<file path="src/rtl/gpp_fetch_pkg.sv">
// Shared definitions for the instruction fetch sequencer: state encoding
// and default sizing of the instruction memory interface.
package gpp_fetch_pkg;

  localparam int MEM_DEPTH_DEF = 400;
  localparam int ADDR_W_DEF    = 9;
  localparam int INSTR_W_DEF   = 16;

  typedef enum logic [2:0] {
    S_IDLE       = 3'd0,
    S_LOAD       = 3'd1,
    S_FETCH_REQ  = 3'd2,
    S_FETCH_WAIT = 3'd3,
    S_HOLD       = 3'd4,
    S_DONE       = 3'd5
  } fetch_state_e;

endpackage

</file>
<file path="src/rtl/instr_fetch.sv">
// Instruction fetch sequencer. Streams the program file into instruction
// memory, then fetches words in program-counter order and presents each to
// decode. Decode may redirect the program counter with a branch.
//
// Optional trace output: define INSTR_FETCH_TRACE_EN to print every capture
// and every branch. Behaviour and timing are the same either way.
//
// Decode handshake: instr_valid rises with a captured word and instr_out is
// held stable until a cycle with instr_valid && instr_ready; that edge
// consumes the word. A branch on the same edge also consumes it, but the
// branch target wins the next pc.
import gpp_fetch_pkg::*;

module instr_fetch #(
  parameter int MEM_DEPTH = MEM_DEPTH_DEF,
  parameter int ADDR_W    = ADDR_W_DEF,
  parameter int INSTR_W   = INSTR_W_DEF
) (
  input  logic               clk,
  input  logic               rst,
  input  logic               start,
  output logic               read_file,
  input  logic               fin_file,
  output logic               read_memory,
  output logic [ADDR_W-1:0]  pos,
  input  logic [INSTR_W-1:0] return_instr_line,
  output logic [INSTR_W-1:0] instr_out,
  output logic               instr_valid,
  input  logic               instr_ready,
  input  logic               branch_en,
  input  logic [ADDR_W-1:0]  branch_target,
  output logic [ADDR_W-1:0]  pc,
  output logic [ADDR_W-1:0]  prog_len,
  output logic               busy,
  output logic               done,
  output fetch_state_e       state_dbg
);

  // Depth widened by one bit so a full memory compares without overflow.
  localparam logic [ADDR_W:0] DEPTH_EXT = (ADDR_W+1)'(MEM_DEPTH);

  fetch_state_e       state_q, state_d;
  logic [ADDR_W-1:0]  pc_q, pc_d;
  logic [ADDR_W-1:0]  prog_len_q, prog_len_d;
  logic [INSTR_W-1:0] instr_q, instr_d;
  logic               valid_q, valid_d;

  logic               mem_full;
  logic               fetch_active;
  logic [ADDR_W:0]    pc_inc;

  assign mem_full     = ({1'b0, prog_len_q} >= DEPTH_EXT);
  assign fetch_active = (state_q == S_FETCH_REQ) || (state_q == S_FETCH_WAIT) ||
                        (state_q == S_HOLD);
  // One extra bit so pc+1 never wraps before the length compare.
  assign pc_inc       = {1'b0, pc_q} + (ADDR_W+1)'(1);

  // Strobes are combinational from state so no load edge follows EOF, and
  // read_file / read_memory are mutually exclusive by construction.
  assign read_file   = (state_q == S_LOAD) && !fin_file && !mem_full;
  assign read_memory = (state_q == S_FETCH_REQ);
  assign pos         = (state_q == S_FETCH_REQ) ? pc_q : '0;

  assign instr_out   = instr_q;
  assign instr_valid = valid_q;
  assign pc          = pc_q;
  assign prog_len    = prog_len_q;
  assign busy        = (state_q == S_LOAD) || fetch_active;
  assign done        = (state_q == S_DONE);
  assign state_dbg   = state_q;

  // Next-state and datapath updates; branch overrides the normal flow.
  always_comb begin
    state_d    = state_q;
    pc_d       = pc_q;
    prog_len_d = prog_len_q;
    instr_d    = instr_q;
    valid_d    = valid_q;

    case (state_q)
      S_IDLE: begin
        if (start) begin
          state_d    = S_LOAD;
          prog_len_d = '0;
        end
      end
      S_LOAD: begin
        if (read_file) prog_len_d = prog_len_q + ADDR_W'(1);
        if (fin_file || mem_full) begin
          if (prog_len_q == '0) begin
            state_d = S_DONE;
          end else begin
            pc_d    = '0;
            state_d = S_FETCH_REQ;
          end
        end
      end
      S_FETCH_REQ: begin
        state_d = S_FETCH_WAIT;
      end
      S_FETCH_WAIT: begin
        instr_d = return_instr_line;
        valid_d = 1'b1;
        state_d = S_HOLD;
      end
      S_HOLD: begin
        if (instr_ready) begin
          valid_d = 1'b0;
          pc_d    = pc_inc[ADDR_W-1:0];
          state_d = (pc_inc >= {1'b0, prog_len_q}) ? S_DONE : S_FETCH_REQ;
        end
      end
      S_DONE: begin
        state_d = S_DONE;
      end
      default: begin
        state_d = S_IDLE;
      end
    endcase

    // Redirect discards any in-flight read: the capture above is undone.
    if (fetch_active && branch_en) begin
      pc_d    = branch_target;
      instr_d = instr_q;
      valid_d = 1'b0;
      state_d = (branch_target >= prog_len_q) ? S_DONE : S_FETCH_REQ;
    end
  end

  // State and datapath registers with synchronous reset.
  always_ff @(posedge clk) begin
    if (rst) begin
      state_q    <= S_IDLE;
      pc_q       <= '0;
      prog_len_q <= '0;
      instr_q    <= '0;
      valid_q    <= 1'b0;
    end else begin
      state_q    <= state_d;
      pc_q       <= pc_d;
      prog_len_q <= prog_len_d;
      instr_q    <= instr_d;
      valid_q    <= valid_d;
    end
  end

`ifdef INSTR_FETCH_TRACE_EN
  // Trace each capture and each redirect as it happens.
  always @(posedge clk) begin
    if (!rst) begin
      if (state_q == S_FETCH_WAIT && !branch_en)
        $display("%0t instr_fetch: pc=%0d instr=%b", $time, pc_q, return_instr_line);
      if (fetch_active && branch_en)
        $display("%0t instr_fetch: branch pc=%0d -> %0d", $time, pc_q, branch_target);
    end
  end
`else
  // Trace disabled: no simulation output.
`endif

endmodule

</file>
<file path="config.mk">
export PLATFORM = asap7
export DESIGN_NAME = instr_fetch
export DESIGN_NICKNAME = d
export VERILOG_FILES = /design/src/rtl/gpp_fetch_pkg.sv /design/src/rtl/instr_fetch.sv
export SDC_FILE = /design/constraint.sdc
export NUM_CORES = 1
export LEC_CHECK = 0
export ABC_AREA = 1
export BUFFER_PORTS_ARGS = -buffer_cell BUFx4_ASAP7_75t_R
export CELL_PAD_IN_SITES_DETAIL_PLACEMENT = 2
export CELL_PAD_IN_SITES_GLOBAL_PLACEMENT = 2
export CORE_ASPECT_RATIO = 1.1
export CORE_MARGIN = 1
export CORE_UTILIZATION = 29
export CORNER = TC
export DETAILED_ROUTE_END_ITERATION = 8
export PLACE_DENSITY = 0.86
export SYNTH_ARGS = -nofsm -noshare
export SYNTH_HDL_FRONTEND = slang
export SYNTH_SLANG_ARGS = --single-unit
</file>
<file path="constraint.sdc">
# times in ps, capacitances in fF
create_clock -name clk -period 280 [get_ports clk]
set_input_delay 14 -clock clk [delete_from_list [all_inputs] [get_ports clk]]
set_output_delay 14 -clock clk [all_outputs]
set_load 0.5 [all_outputs]
</file>
; ---- After elaboration in Yosys (flattened, before gate mapping)
; Cells that the tools add are included.
[totals]
reg_bits = 38
out_inout_bits = 51
wordCells = 62
[op_classes]
addsub = 2
order_cmp = 3
eq_ne = 12
muxes = 19
n_bitwise = 1
n_reduce_logical = 20
[op_table]
columns = op, n
row1 = $mux 9, 7
row2 = $pmux 9 s2, 2
row3 = $mux 3, 7
row4 = $pmux 3 s6, 1
row5 = $add 9x1->10 const B, 1
row6 = $ge 10x9->1, 1
row7 = $add 9x1->9 const B, 1
row8 = $ge 9x9->1, 1
row9 = $ge 9x9->1 const B, 1
row10 = $logic_not 9->1, 1
row11 = $eq 3x2->1 const B, 2
row12 = $eq 3x3->1 const B, 2
row13 = $ne 2x2->1 const B, 3
row14 = $ne 3x2->1 const B, 2
row15 = $reduce_and 3->1, 2
row16 = $logic_or 1x1->1, 4
row17 = $reduce_and 2->1, 2
row18 = $reduce_and 4->1, 1
row19 = $reduce_bool 2->1, 2
row20 = $eq 3x1->1 const B, 1
row21 = $logic_and 1x1->1, 3
row22 = $logic_not 3->1, 1
row23 = $ne 3x1->1 const B, 1
row24 = $ne 3x3->1 const B, 1
row25 = other kinds (6), 7

; ---- Logic depth before layout (Yosys ltp)
; Gate-level depths: netlist (run 1).
[logic_depth]
depth_word = 6
ltp_mapped = 14
ltp_nobuf = 13

; ---- Worst setup path before layout (run 1)
; OpenSTA, ideal clock, no wires.
[synth_timing]
path_kind = register to register
from = register state_q[2], in the netlist state_dbg[2]
to = register pc_q[0], in the netlist pc[0]
setup_ps = 17.7
arrival_time_ps = 306.8
required_time_ps = 262.3
setup_slack_ps = -44.4
stages_incl_launch_ff = 13
path_buffers = 1
period_less_slack_ps = 324.4
path_cell_list = DFFHQNx1 -> BUFx6f -> INVx5 -> NAND2x2 -> NOR2x2 -> AO21x2 -> NAND2x2 -> INVx4 -> OR3x1 -> OAI21x1 -> NOR2x2 -> INVx3 -> OA21x2
[synth_between]
elab_chain_len = 6
word_cells_on_any_way = 14
[synth_rtl]
columns = item, line_no
row1 = start: declaration, instr_fetch.sv:42  ; fetch_state_e state_q, state_d;
row2 = start signal: assignment, instr_fetch.sv:139  ; state_q <= state_d;
row3 = $eq 3x2->1, instr_fetch.sv:53  ; assign fetch_active = (state_q == S_FETCH_REQ) || (state_q == S_FETCH_WAIT) ||
row4 = $logic_or 1x1->1 (2 in series), instr_fetch.sv:53
row5 = $logic_and 1x1->1, instr_fetch.sv:122  ; if (fetch_active && branch_en) begin
row6 = $ne 3x2->1 (no line) (tied with other cells), --
row7 = $reduce_and 4->1 (no line), --
row8 = end signal: assignment, instr_fetch.sv:140  ; pc_q <= pc_d;
row9 = end: declaration, instr_fetch.sv:43  ; logic [ADDR_W-1:0] pc_q, pc_d;
; Several ways; a longest one is shown, not always the timed one.
; A chain may end at the register's enable or synchronous reset.

; ---- Worst setup path after layout (run 1)
; Same ends and word-level chain as after synthesis.

==> results_dict.tcl, run 1 <==
set metrics [dict create \
    syn_area_per_cell_sq_um 0.114 \
    cts.sinks 38 \
    syn-num-nets 369 \
    ios 82 \
    m2_length_um 450 \
    syn_inst 338 \
    status "complete, but fails checks" \
    grt_use_total_pct 8.27 \
    grt_first_pass_wirelength_um 1890 \
    finClkSkew_ps 3.22 \
    cp_data_arrival_time_ps 360 \
    dieArea_sq_um 183 \
    cts_tree "built" \
    cap_violations 0 \
    layout_commonest_cell "BUFx4" \
    power.density_nw_per_um2 15400 \
    ys_ff_latch 38 \
    clk_path_buf_depth 2 \
    synth-compound-area-share_pct 29.8 \
    num_rows 44 \
    final-max-slew-violation-count 0 \
    cp_top_family "simple AND/OR/NAND/NOR gates" \
    root_buffer "BUFx4" \
    wl_per_cell_um 2.16 \
    clock_latency_ps 57 \
    multiInputGateArea_sq_um 24.1 \
    vias 3684 \
    seqCellArea_sq_um 11.1 \
    crit_path_end_kind "flip-flop" \
    path_clk_slew_ps 25 \
    synth_xor_area_share_pct 1.67 \
    nets 521 \
    hold_viol 0 \
    diodes 0 \
    synthAdderAreaFrac_pct 1.02 \
    final.period_utilization_pct 109 \
    synthSimpleGateAreaFrac_pct 27.7 \
    crit_chain "INVx5, NAND2x2, NOR2x2, AO21x2, NAND2x2, INVx4, OR3x1, OAI21x1, NOR2x2, BUFx6f, OA21x2, OA21x2" \
    coreArea_sq_um 130 \
    startpoint_type "flip-flop" \
    io_buffer_count 81 \
    worst-path-buf-inv 3 \
    cts_made_buffers 5 \
    async_flop_share_pct 0 \
    yosysWarningCount 1 \
    worst_pin_slew_ps 74.1 \
    top_layer_used "M5" \
    fin_ws_ps -26.2 \
    grt_pass1_vias 3750 \
    initial_core_util_pct 29.7 \
    drt-pass1-iter-count 3 \
    cp_slowest_cell "DFFHQNx1" \
    antenna_left 0 \
    cts.htree.levels 2 \
    finalSetupViolations 15 \
    whs_ps 2.75 \
    rsz0062_at_grt "yes" \
    dp_hpwl_um 988 \
    synth_ff_type "DFFHQNx1" \
    power_w 0.000879 \
    wirelength_um 1250 \
    max_slew_margin_pct 76.8 \
    drc 0 \
    vias_per_cell 6.37 \
    max_freq_mhz 3270 \
    ys_seq_area_share_pct 28.8 \
    min_path_type "in2reg" \
    areaGrowthSynthToFinish_pct 48.2 \
    layout_common_cells "BUFx4, BUFx3, INVx1" \
    critical_path_class "reg2reg" \
    drt_iter0_drc 105 \
    ir_drop_mv 4.88 \
    cellLeakagePower_nw 63.0 \
    path_max_fanout 5 \
    n_fill_cell 851 \
    finish.utilization_pct 44.0 \
    die_h_um 14.1 \
    gp_congestion 0.544 \
    drive_gt1_share_pct 52.2 \
    m4_length_um 70 \
    fin_crit_ps 306 \
    grt_max_degree 23 \
    slowest_delay_ps 70 \
    crit_required_ps 333 \
    violations "setup timing" \
    die_w_um 13.0 \
    ys_types 36 \
    synth_comb_area_leader "compound AO/OA/AOI/OAI gates" \
    netlist_area_sq_um 38.4 \
    globalRoute.totalOverflow 0 \
    wl_m3_um 675 \
]
synthesized netlist by cell type, types with 3 or more instances:
master,count,area (sq um)
AOI21x1,10,1.17
AND2x2,10,0.875
AND3x1,27,2.36
OA211x2,18,2.10
OA21x2,19,1.94
NOR2x2,3,0.437
NOR3x1,3,0.481
BUFx2,15,1.09
OAI21x1,22,2.57
NOR2x1,17,1.49
AO21x1,18,1.57
INVx1,55,2.41
OR2x2,4,0.350
NAND2x1,36,3.15
AO32x1,9,1.05
XOR2x2,3,0.481
MAJx2,3,0.394
NAND3x1,4,0.642
OR3x1,3,0.262
DFFHQNx1,38,11.1
per-layer routing:
layer,track usage [%],up-vias
M1,-,1430
M2,16.7,2022
M3,18.8,167
M4,1.41,65
M5,2.64,0
M6,0,0
M7,0,-
registers in the layout, indices dropped and copies added (netlist names):
| signal | count |
|---|---|
| instr_out | 16 |
| pc | 9 |
| prog_len | 9 |
| state_dbg | 3 |
| instr_valid | 1 |
kinds of logic (layout without fill, tap and decap cells):
family | after synthesis | count (layout)
buffers and inverters | 78 | 230
XOR/XNOR | 4 | 4
flip-flops | 38 | 38
adder cells (fa/ha/maj) | 3 | 3
AND/OR/NAND/NOR | 112 | 112
AO/OA/AOI/OAI | 103 | 103
where the power goes:
| part | switching (W) | internal [W] |
|---|---|---|
| Sequential | 0.0000229 | 0.000198 |
| Combinational | 0.000277 | 0.000284 |
| Clock | 0.0000565 | 0.0000404 |
| Total | 0.000356 | 0.000522 |
stage by stage:
| stage | setup TNS, ps | cell area, sq um | instances | setup WS, ps |
|---|---|---|---|---|
| finish | -271 | 57.0 | 578 | -26.2 |
| global route | -445 | 57.0 | 578 | -35.4 |
| global placement | -156 | 53.2 | 545 | -24.2 |
| CTS | -268 | 55.8 | 573 | -25.2 |
| floorplan | -492 | 38.7 | 338 | -44.4 |
| detailed placement | -250 | 53.2 | 545 | -36.7 |
worst min-delay path, cell delays in order:
cell and delay, ps:
BUFx2 13, BUFx4 24, AO21x1 16, AOI21x1 8
path summary, 6_finish.rpt:
check	depth (start not counted)	slack (ps)	from	end
max	12	-26	state_dbg[2]$_SDFFE_PP0P_	pc[0]$_SDFFE_PP0P_
min	4	3	rst	state_dbg[0]$_SDFFE_PP0P_
max reg2reg	12	-26	state_dbg[2]$_SDFFE_PP0P_	pc[0]$_SDFFE_PP0P_
min reg2reg	3	80	instr_valid$_SDFFE_PP0P_	instr_valid$_SDFFE_PP0P_
final cells by class:
type / instances / share of cell area (%)
multi-input cells: 222 / 42.3
flip-flops and latches: 38 / 19.5
repair buffers: 161 / 27.2
clock inverters: 1 / 0.128
inverters: 61 / 5.20
well taps: 88 / 4.50
repair inverters: 1 / 0.128
clock buffers: 6 / 1.10
repair_timing:
item                       in CTS  in global routing
setup endpoints to repair      19                 28
hold endpoints to repair       19                  0
resized for setup               6                 17
hold buffers                   17                  0
setup buffers                   4                  5
pin swaps                      11                 15
cloned                          1                  0
Power figures use the tool's default switching activity.
==> inputs of run 2 (changes only) <==
--- a/config.mk
+++ b/config.mk
@@ -13,8 +13,10 @@
 export CORE_MARGIN = 1
 export CORE_UTILIZATION = 29
 export CORNER = TC
+export CTS_BUF_LIST = BUFx16f_ASAP7_75t_R
 export DETAILED_ROUTE_END_ITERATION = 8
 export PLACE_DENSITY = 0.86
+export SLEW_MARGIN = 5
 export SYNTH_ARGS = -nofsm -noshare
 export SYNTH_HDL_FRONTEND = slang
 export SYNTH_SLANG_ARGS = --single-unit
==> results_dict.tcl, run 2 (same netlist as run 1, synthesis figures left out) <==
set metrics [dict create \
    cts_made_buffers 5 \
    min_path_type "in2reg" \
    ir_drop_mv 4.67 \
    hold_viol 0 \
    coreArea_sq_um 130 \
    layout_commonest_cell "BUFx4" \
    grt_first_pass_wirelength_um 1850 \
    max_slew_margin_pct 76.8 \
    hp-start "rst" \
    vias_per_cell 6.49 \
    cts.htree.levels 2 \
    rrSetupSlack_ps -28 \
    clk_path_buf_depth 2 \
    cp_data_arrival_time_ps 336 \
    cap_violations 0 \
    vias 3641 \
    diodes 0 \
    clock_latency_ps 41 \
    r2r-start "pc[0]$_SDFFE_PP0P_" \
    nets 504 \
    worst_pin_slew_ps 74.3 \
    final-max-slew-violation-count 0 \
    cts_tree "built" \
    crit_required_ps 308 \
    final.period_utilization_pct 110 \
    wl_m3_um 693 \
    critical_path_class "reg2reg" \
    globalRoute.totalOverflow 0 \
    status "complete, but fails checks" \
    dp_slack_ps -36.7 \
    max_freq_mhz 3250 \
    wirelength_um 1310 \
    m2_length_um 469 \
    path_max_fanout 5 \
    largest_reg_flops 16 \
    root_buffer "BUFx16f" \
    die_h_um 14.1 \
    m4_length_um 78 \
    dpl_cell_area_sq_um 53.2 \
    finClkSkew_ps 2.57 \
    dieArea_sq_um 183 \
    drt-pass1-iter-count 4 \
    io_buffer_count 81 \
    violations "setup timing" \
    startpoint_type "flip-flop" \
    drc 0 \
    finalSetupViolations 12 \
    drt_iter0_drc 73 \
    drive_gt1_share_pct 49.5 \
    grt_pass1_vias 3644 \
    wl_per_cell_um 2.33 \
    layout_common_cells "BUFx4, BUFx3, INVx1" \
    die_w_um 13.0 \
    path_clk_slew_ps 11 \
    areaGrowthSynthToFinish_pct 46.3 \
    num_rows 44 \
    rsz0062_at_grt "yes" \
    cp-startpoint "pc[0]$_SDFFE_PP0P_" \
    power.density_nw_per_um2 17300 \
    crit_path_end_kind "flip-flop" \
    fin_crit_ps 308 \
    fin_ws_ps -27.9 \
    gp_congestion 0.544 \
    ios 82 \
    finalSetupTns_ps -246 \
    cts.sinks 38 \
    design_area_sq_um 56.2 \
    cellLeakagePower_nw 62.9 \
    initial_core_util_pct 29.7 \
    power_w 0.000973 \
    antenna_left 0 \
    grt_use_total_pct 8.14 \
    dp_hpwl_um 988 \
    whs_ps 7.90 \
    grt_max_degree 23 \
]
-- run 2: cell count changes in the layout (fill, tap and decap cells not counted), moves of 2 or more --
cell	delta
BUFx2	-17
BUFx16f	+5
BUFx4f	-2
BUFx6f	-2
NAND2x1	+3
BUFx4	-3
NAND2x2	-3
-- run 2: where the power goes --
part           total (W)  switching (W)  internal [W]
combinational   0.000553       0.000277      0.000276
clock           0.000196      0.0000703      0.000125
sequential      0.000224      0.0000223      0.000202
total           0.000973       0.000370      0.000603
-- run 2: worst paths after layout --
path,depth (start not counted),endpoint
setup / recovery,13,state_dbg[1]$_SDFFE_PP0P_
hold / removal,3,pc[1]$_SDFFE_PP0P_
setup reg to reg,13,state_dbg[1]$_SDFFE_PP0P_
hold reg to reg,3,instr_valid$_SDFFE_PP0P_
-- run 2: cell type report --
| class | instances | area [sq um] |
|---|---|---|
| clock inverter | 2 | 0.131 |
| fill | 831 | 73.4 |
| multi-input combinational | 222 | 23.7 |
| timing repair buffer | 144 | 14.1 |
| tap | 88 | 2.57 |
| timing repair inverter | 1 | 0.0875 |
| clock buffer | 5 | 1.60 |
| inverter | 61 | 2.95 |
| sequential | 38 | 11.1 |
-- run 2: layer usage --
metal	global-route usage, %	share of wire (%)	up-vias
M7	0	0	-
M5	2.98	5.0	0
M4	1.46	6.0	63
M2	16.3	36	2001
M3	18.3	53	180
M1	-	-	1397
M6	0	0	0
-- run 2: what timing repair did --
action	CTS	global route
hold buffers	0	0
setup buffers	2	6
endpoints found under the setup margin	12	20
cloned	0	1
hold endpoints to repair	0	0
resized for setup	3	11
pin swaps	8	16
-- run 2: critical path: stages, from the launching register on --
cell,delay (ps)
DFFHQNx1,65
NOR2x2,31
BUFx6f,25
NAND3x1,10
NAND2x1,20
INVx1,17
NAND2x1,17
OAI21x1,11
INVx1,13
OAI21x1,14
AOI21x1,20
NAND2x1,14
NAND2x1,11
AND3x1,26
-- run 2: per-stage QoR --
stage	cells	util, %
after global placement	545	41.0
after global routing	561	43.4
after detailed placement	545	41.0
final	561	43.4
after CTS	554	42.7
after floorplan	338	-
==> inputs of run 3 (changes only) <==
==> constraint.sdc (replaced) <==
# times in ps, capacitances in fF
create_clock -name clk -period 280 [get_ports clk]
set_input_delay 0 -clock clk [delete_from_list [all_inputs] [get_ports clk]]
set_output_delay 0 -clock clk [all_outputs]
set_load 0.5 [all_outputs]
==> results_dict.tcl, run 3 (same netlist as run 1, synthesis figures left out) <==
set metrics [dict create \
    final-max-slew-violation-count 0 \
    areaGrowthSynthToFinish_pct 48.5 \
    path_clk_slew_ps 10 \
    hold_viol 0 \
    vias_per_cell 6.45 \
    n_fill_cell 848 \
    cp-startpoint "pc[0]$_SDFFE_PP0P_" \
    power.density_nw_per_um2 17100 \
    cp_slowest_cell "DFFHQNx1" \
    multiInputGateArea_sq_um 23.7 \
    worst-path-buf-inv 3 \
    drive_gt1_share_pct 50.7 \
    finalSetupViolations 13 \
    crit_cells 13 \
    wl_per_cell_um 2.28 \
    crit_path_frequent_cell "NAND2x1" \
    hp-start "return_instr_line[2]" \
    crit_chain "NOR2x2, BUFx6f, NAND3x1, NAND2x1, INVx1, NAND2x1, OAI21x1, INVx1, OAI21x1, AOI21x1, NAND2x1, NAND2x1, AND3x1" \
    finish.utilization_pct 44.1 \
    ff2ff_path_depth 13 \
    startpoint_type "flip-flop" \
    root_buffer "BUFx16f" \
    endpoint "state_dbg[1]$_SDFFE_PP0P_" \
    fin_crit_ps 306 \
    vias 3696 \
    clock_latency_ps 41 \
    initial_core_util_pct 29.7 \
    max_slew_margin_pct 76.8 \
    io_buffer_count 81 \
    design_area_sq_um 57.1 \
    die_h_um 14.1 \
    r2r-start "pc[0]$_SDFFE_PP0P_" \
    final.period_utilization_pct 109 \
    dpl_cell_area_sq_um 53.2 \
    die_w_um 13.0 \
    violations "setup timing" \
    dieArea_sq_um 183 \
    diodes 0 \
    coreArea_sq_um 130 \
    nets 516 \
    drc 0 \
    cp_data_arrival_time_ps 334 \
    cts_made_buffers 5 \
    max_freq_mhz 3270 \
    drt_iter0_drc 109 \
    num_rows 44 \
    grt_first_pass_wirelength_um 1890 \
    critical_path_class "reg2reg" \
    rsz0062_at_grt "yes" \
    status "complete, but fails checks" \
    grt_use_total_pct 8.30 \
    dp_hpwl_um 988 \
    gp_congestion 0.544 \
    globalRoute.totalOverflow 0 \
    crit_required_ps 309 \
    grt_pass1_vias 3680 \
    worst_pin_slew_ps 74.2 \
    wirelength_um 1310 \
    largest_reg_flops 16 \
    cp_top_family "simple AND/OR/NAND/NOR gates" \
    layout_common_cells "BUFx4, BUFx3, INVx1" \
    seqCellArea_sq_um 11.1 \
    layout_commonest_cell "BUFx4" \
    rrSetupSlack_ps -26 \
    finClkSkew_ps 2.65 \
    grt_max_degree 23 \
    cts.htree.levels 2 \
    cts.sinks 38 \
    ios 82 \
    path_max_fanout 5 \
    crit_path_end_kind "flip-flop" \
    worstReg2RegEnd "state_dbg[1]$_SDFFE_PP0P_" \
    cts_tree "built" \
    fin_ws_ps -25.7 \
    slowest_delay_ps 64 \
    clk_path_buf_depth 2 \
    min_path_type "in2reg" \
    antenna_left 0 \
    ir_drop_mv 4.63 \
    drt-pass1-iter-count 3 \
    cellLeakagePower_nw 63.7 \
    finalSetupTns_ps -245 \
    cap_violations 0 \
]
## run 3: cell types whose count changed in the layout (fill, tap and decap cells not counted)
cell,previous run,this run
BUFx2,0,12
## run 3: final cells by class
| type | instances | area share (%) |
|---|---|---|
| well taps | 88 | 4.49 |
| inverters | 61 | 5.16 |
| clock buffers | 5 | 2.81 |
| multi-input cells | 222 | 41.5 |
| flip-flops and latches | 38 | 19.4 |
| repair buffers | 156 | 26.3 |
| clock inverters | 2 | 0.230 |
| repair inverters | 1 | 0.153 |
## run 3: routing by layer
metal	track usage, %	up-vias	share of wire (%)	wire length [um]
M6	0	0	0	0
M7	0	-	0	0
M3	19.0	185	54	705
M5	2.75	0	4.2	55
M2	16.5	2029	36	469
M4	1.48	61	5.7	74
M1	-	1421	-	-
## run 3: per-stage QoR
| stage | hold slack (ps) | setup slack, ps | instances | power (W) |
|---|---|---|---|---|
| global route | 0.286 | -37.3 | 573 | 0.00101 |
| detailed placement | 36.7 | -36.7 | 545 | 0.000742 |
| global placement | 35.6 | -24.2 | 545 | 0.000732 |
| finish | 0.810 | -25.7 | 573 | 0.000975 |
| CTS | 0.0891 | -23.5 | 565 | 0.000946 |
| floorplan | 9.23 | -44.4 | 338 | 0.000553 |
## run 3: worst min path at each step
stage,to,cells after the start
6_report,instr_out[2]$_SDFFE_PP0P_,2
5_1_grt,instr_out[9]$_SDFFE_PP0P_,2
4_1_cts,instr_out[12]$_SDFFE_PP0P_,2
3_5_place_dp,pc[1]$_SDFFE_PP0P_,3
3_3_place_gp,state_dbg[2]$_SDFFE_PP0P_,3
2_1_floorplan,pc[1]$_SDFFE_PP0P_,2
## run 3: timing repair
action                                  CTS  global route
resized for setup                         3            11
hold endpoints to repair                 13             1
endpoints found under the setup margin   12            20
pin swaps                                 8            16
gates cloned                              0             1
setup buffers                             2             6
hold buffers                             11             1
## run 3: where the power goes
part | total, W | internal (W) | switching (W)
clock | 0.000196 | 0.000125 | 0.0000706
sequential | 0.000224 | 0.000202 | 0.0000224
combinational | 0.000555 | 0.000278 | 0.000277
total | 0.000975 | 0.000605 | 0.000370
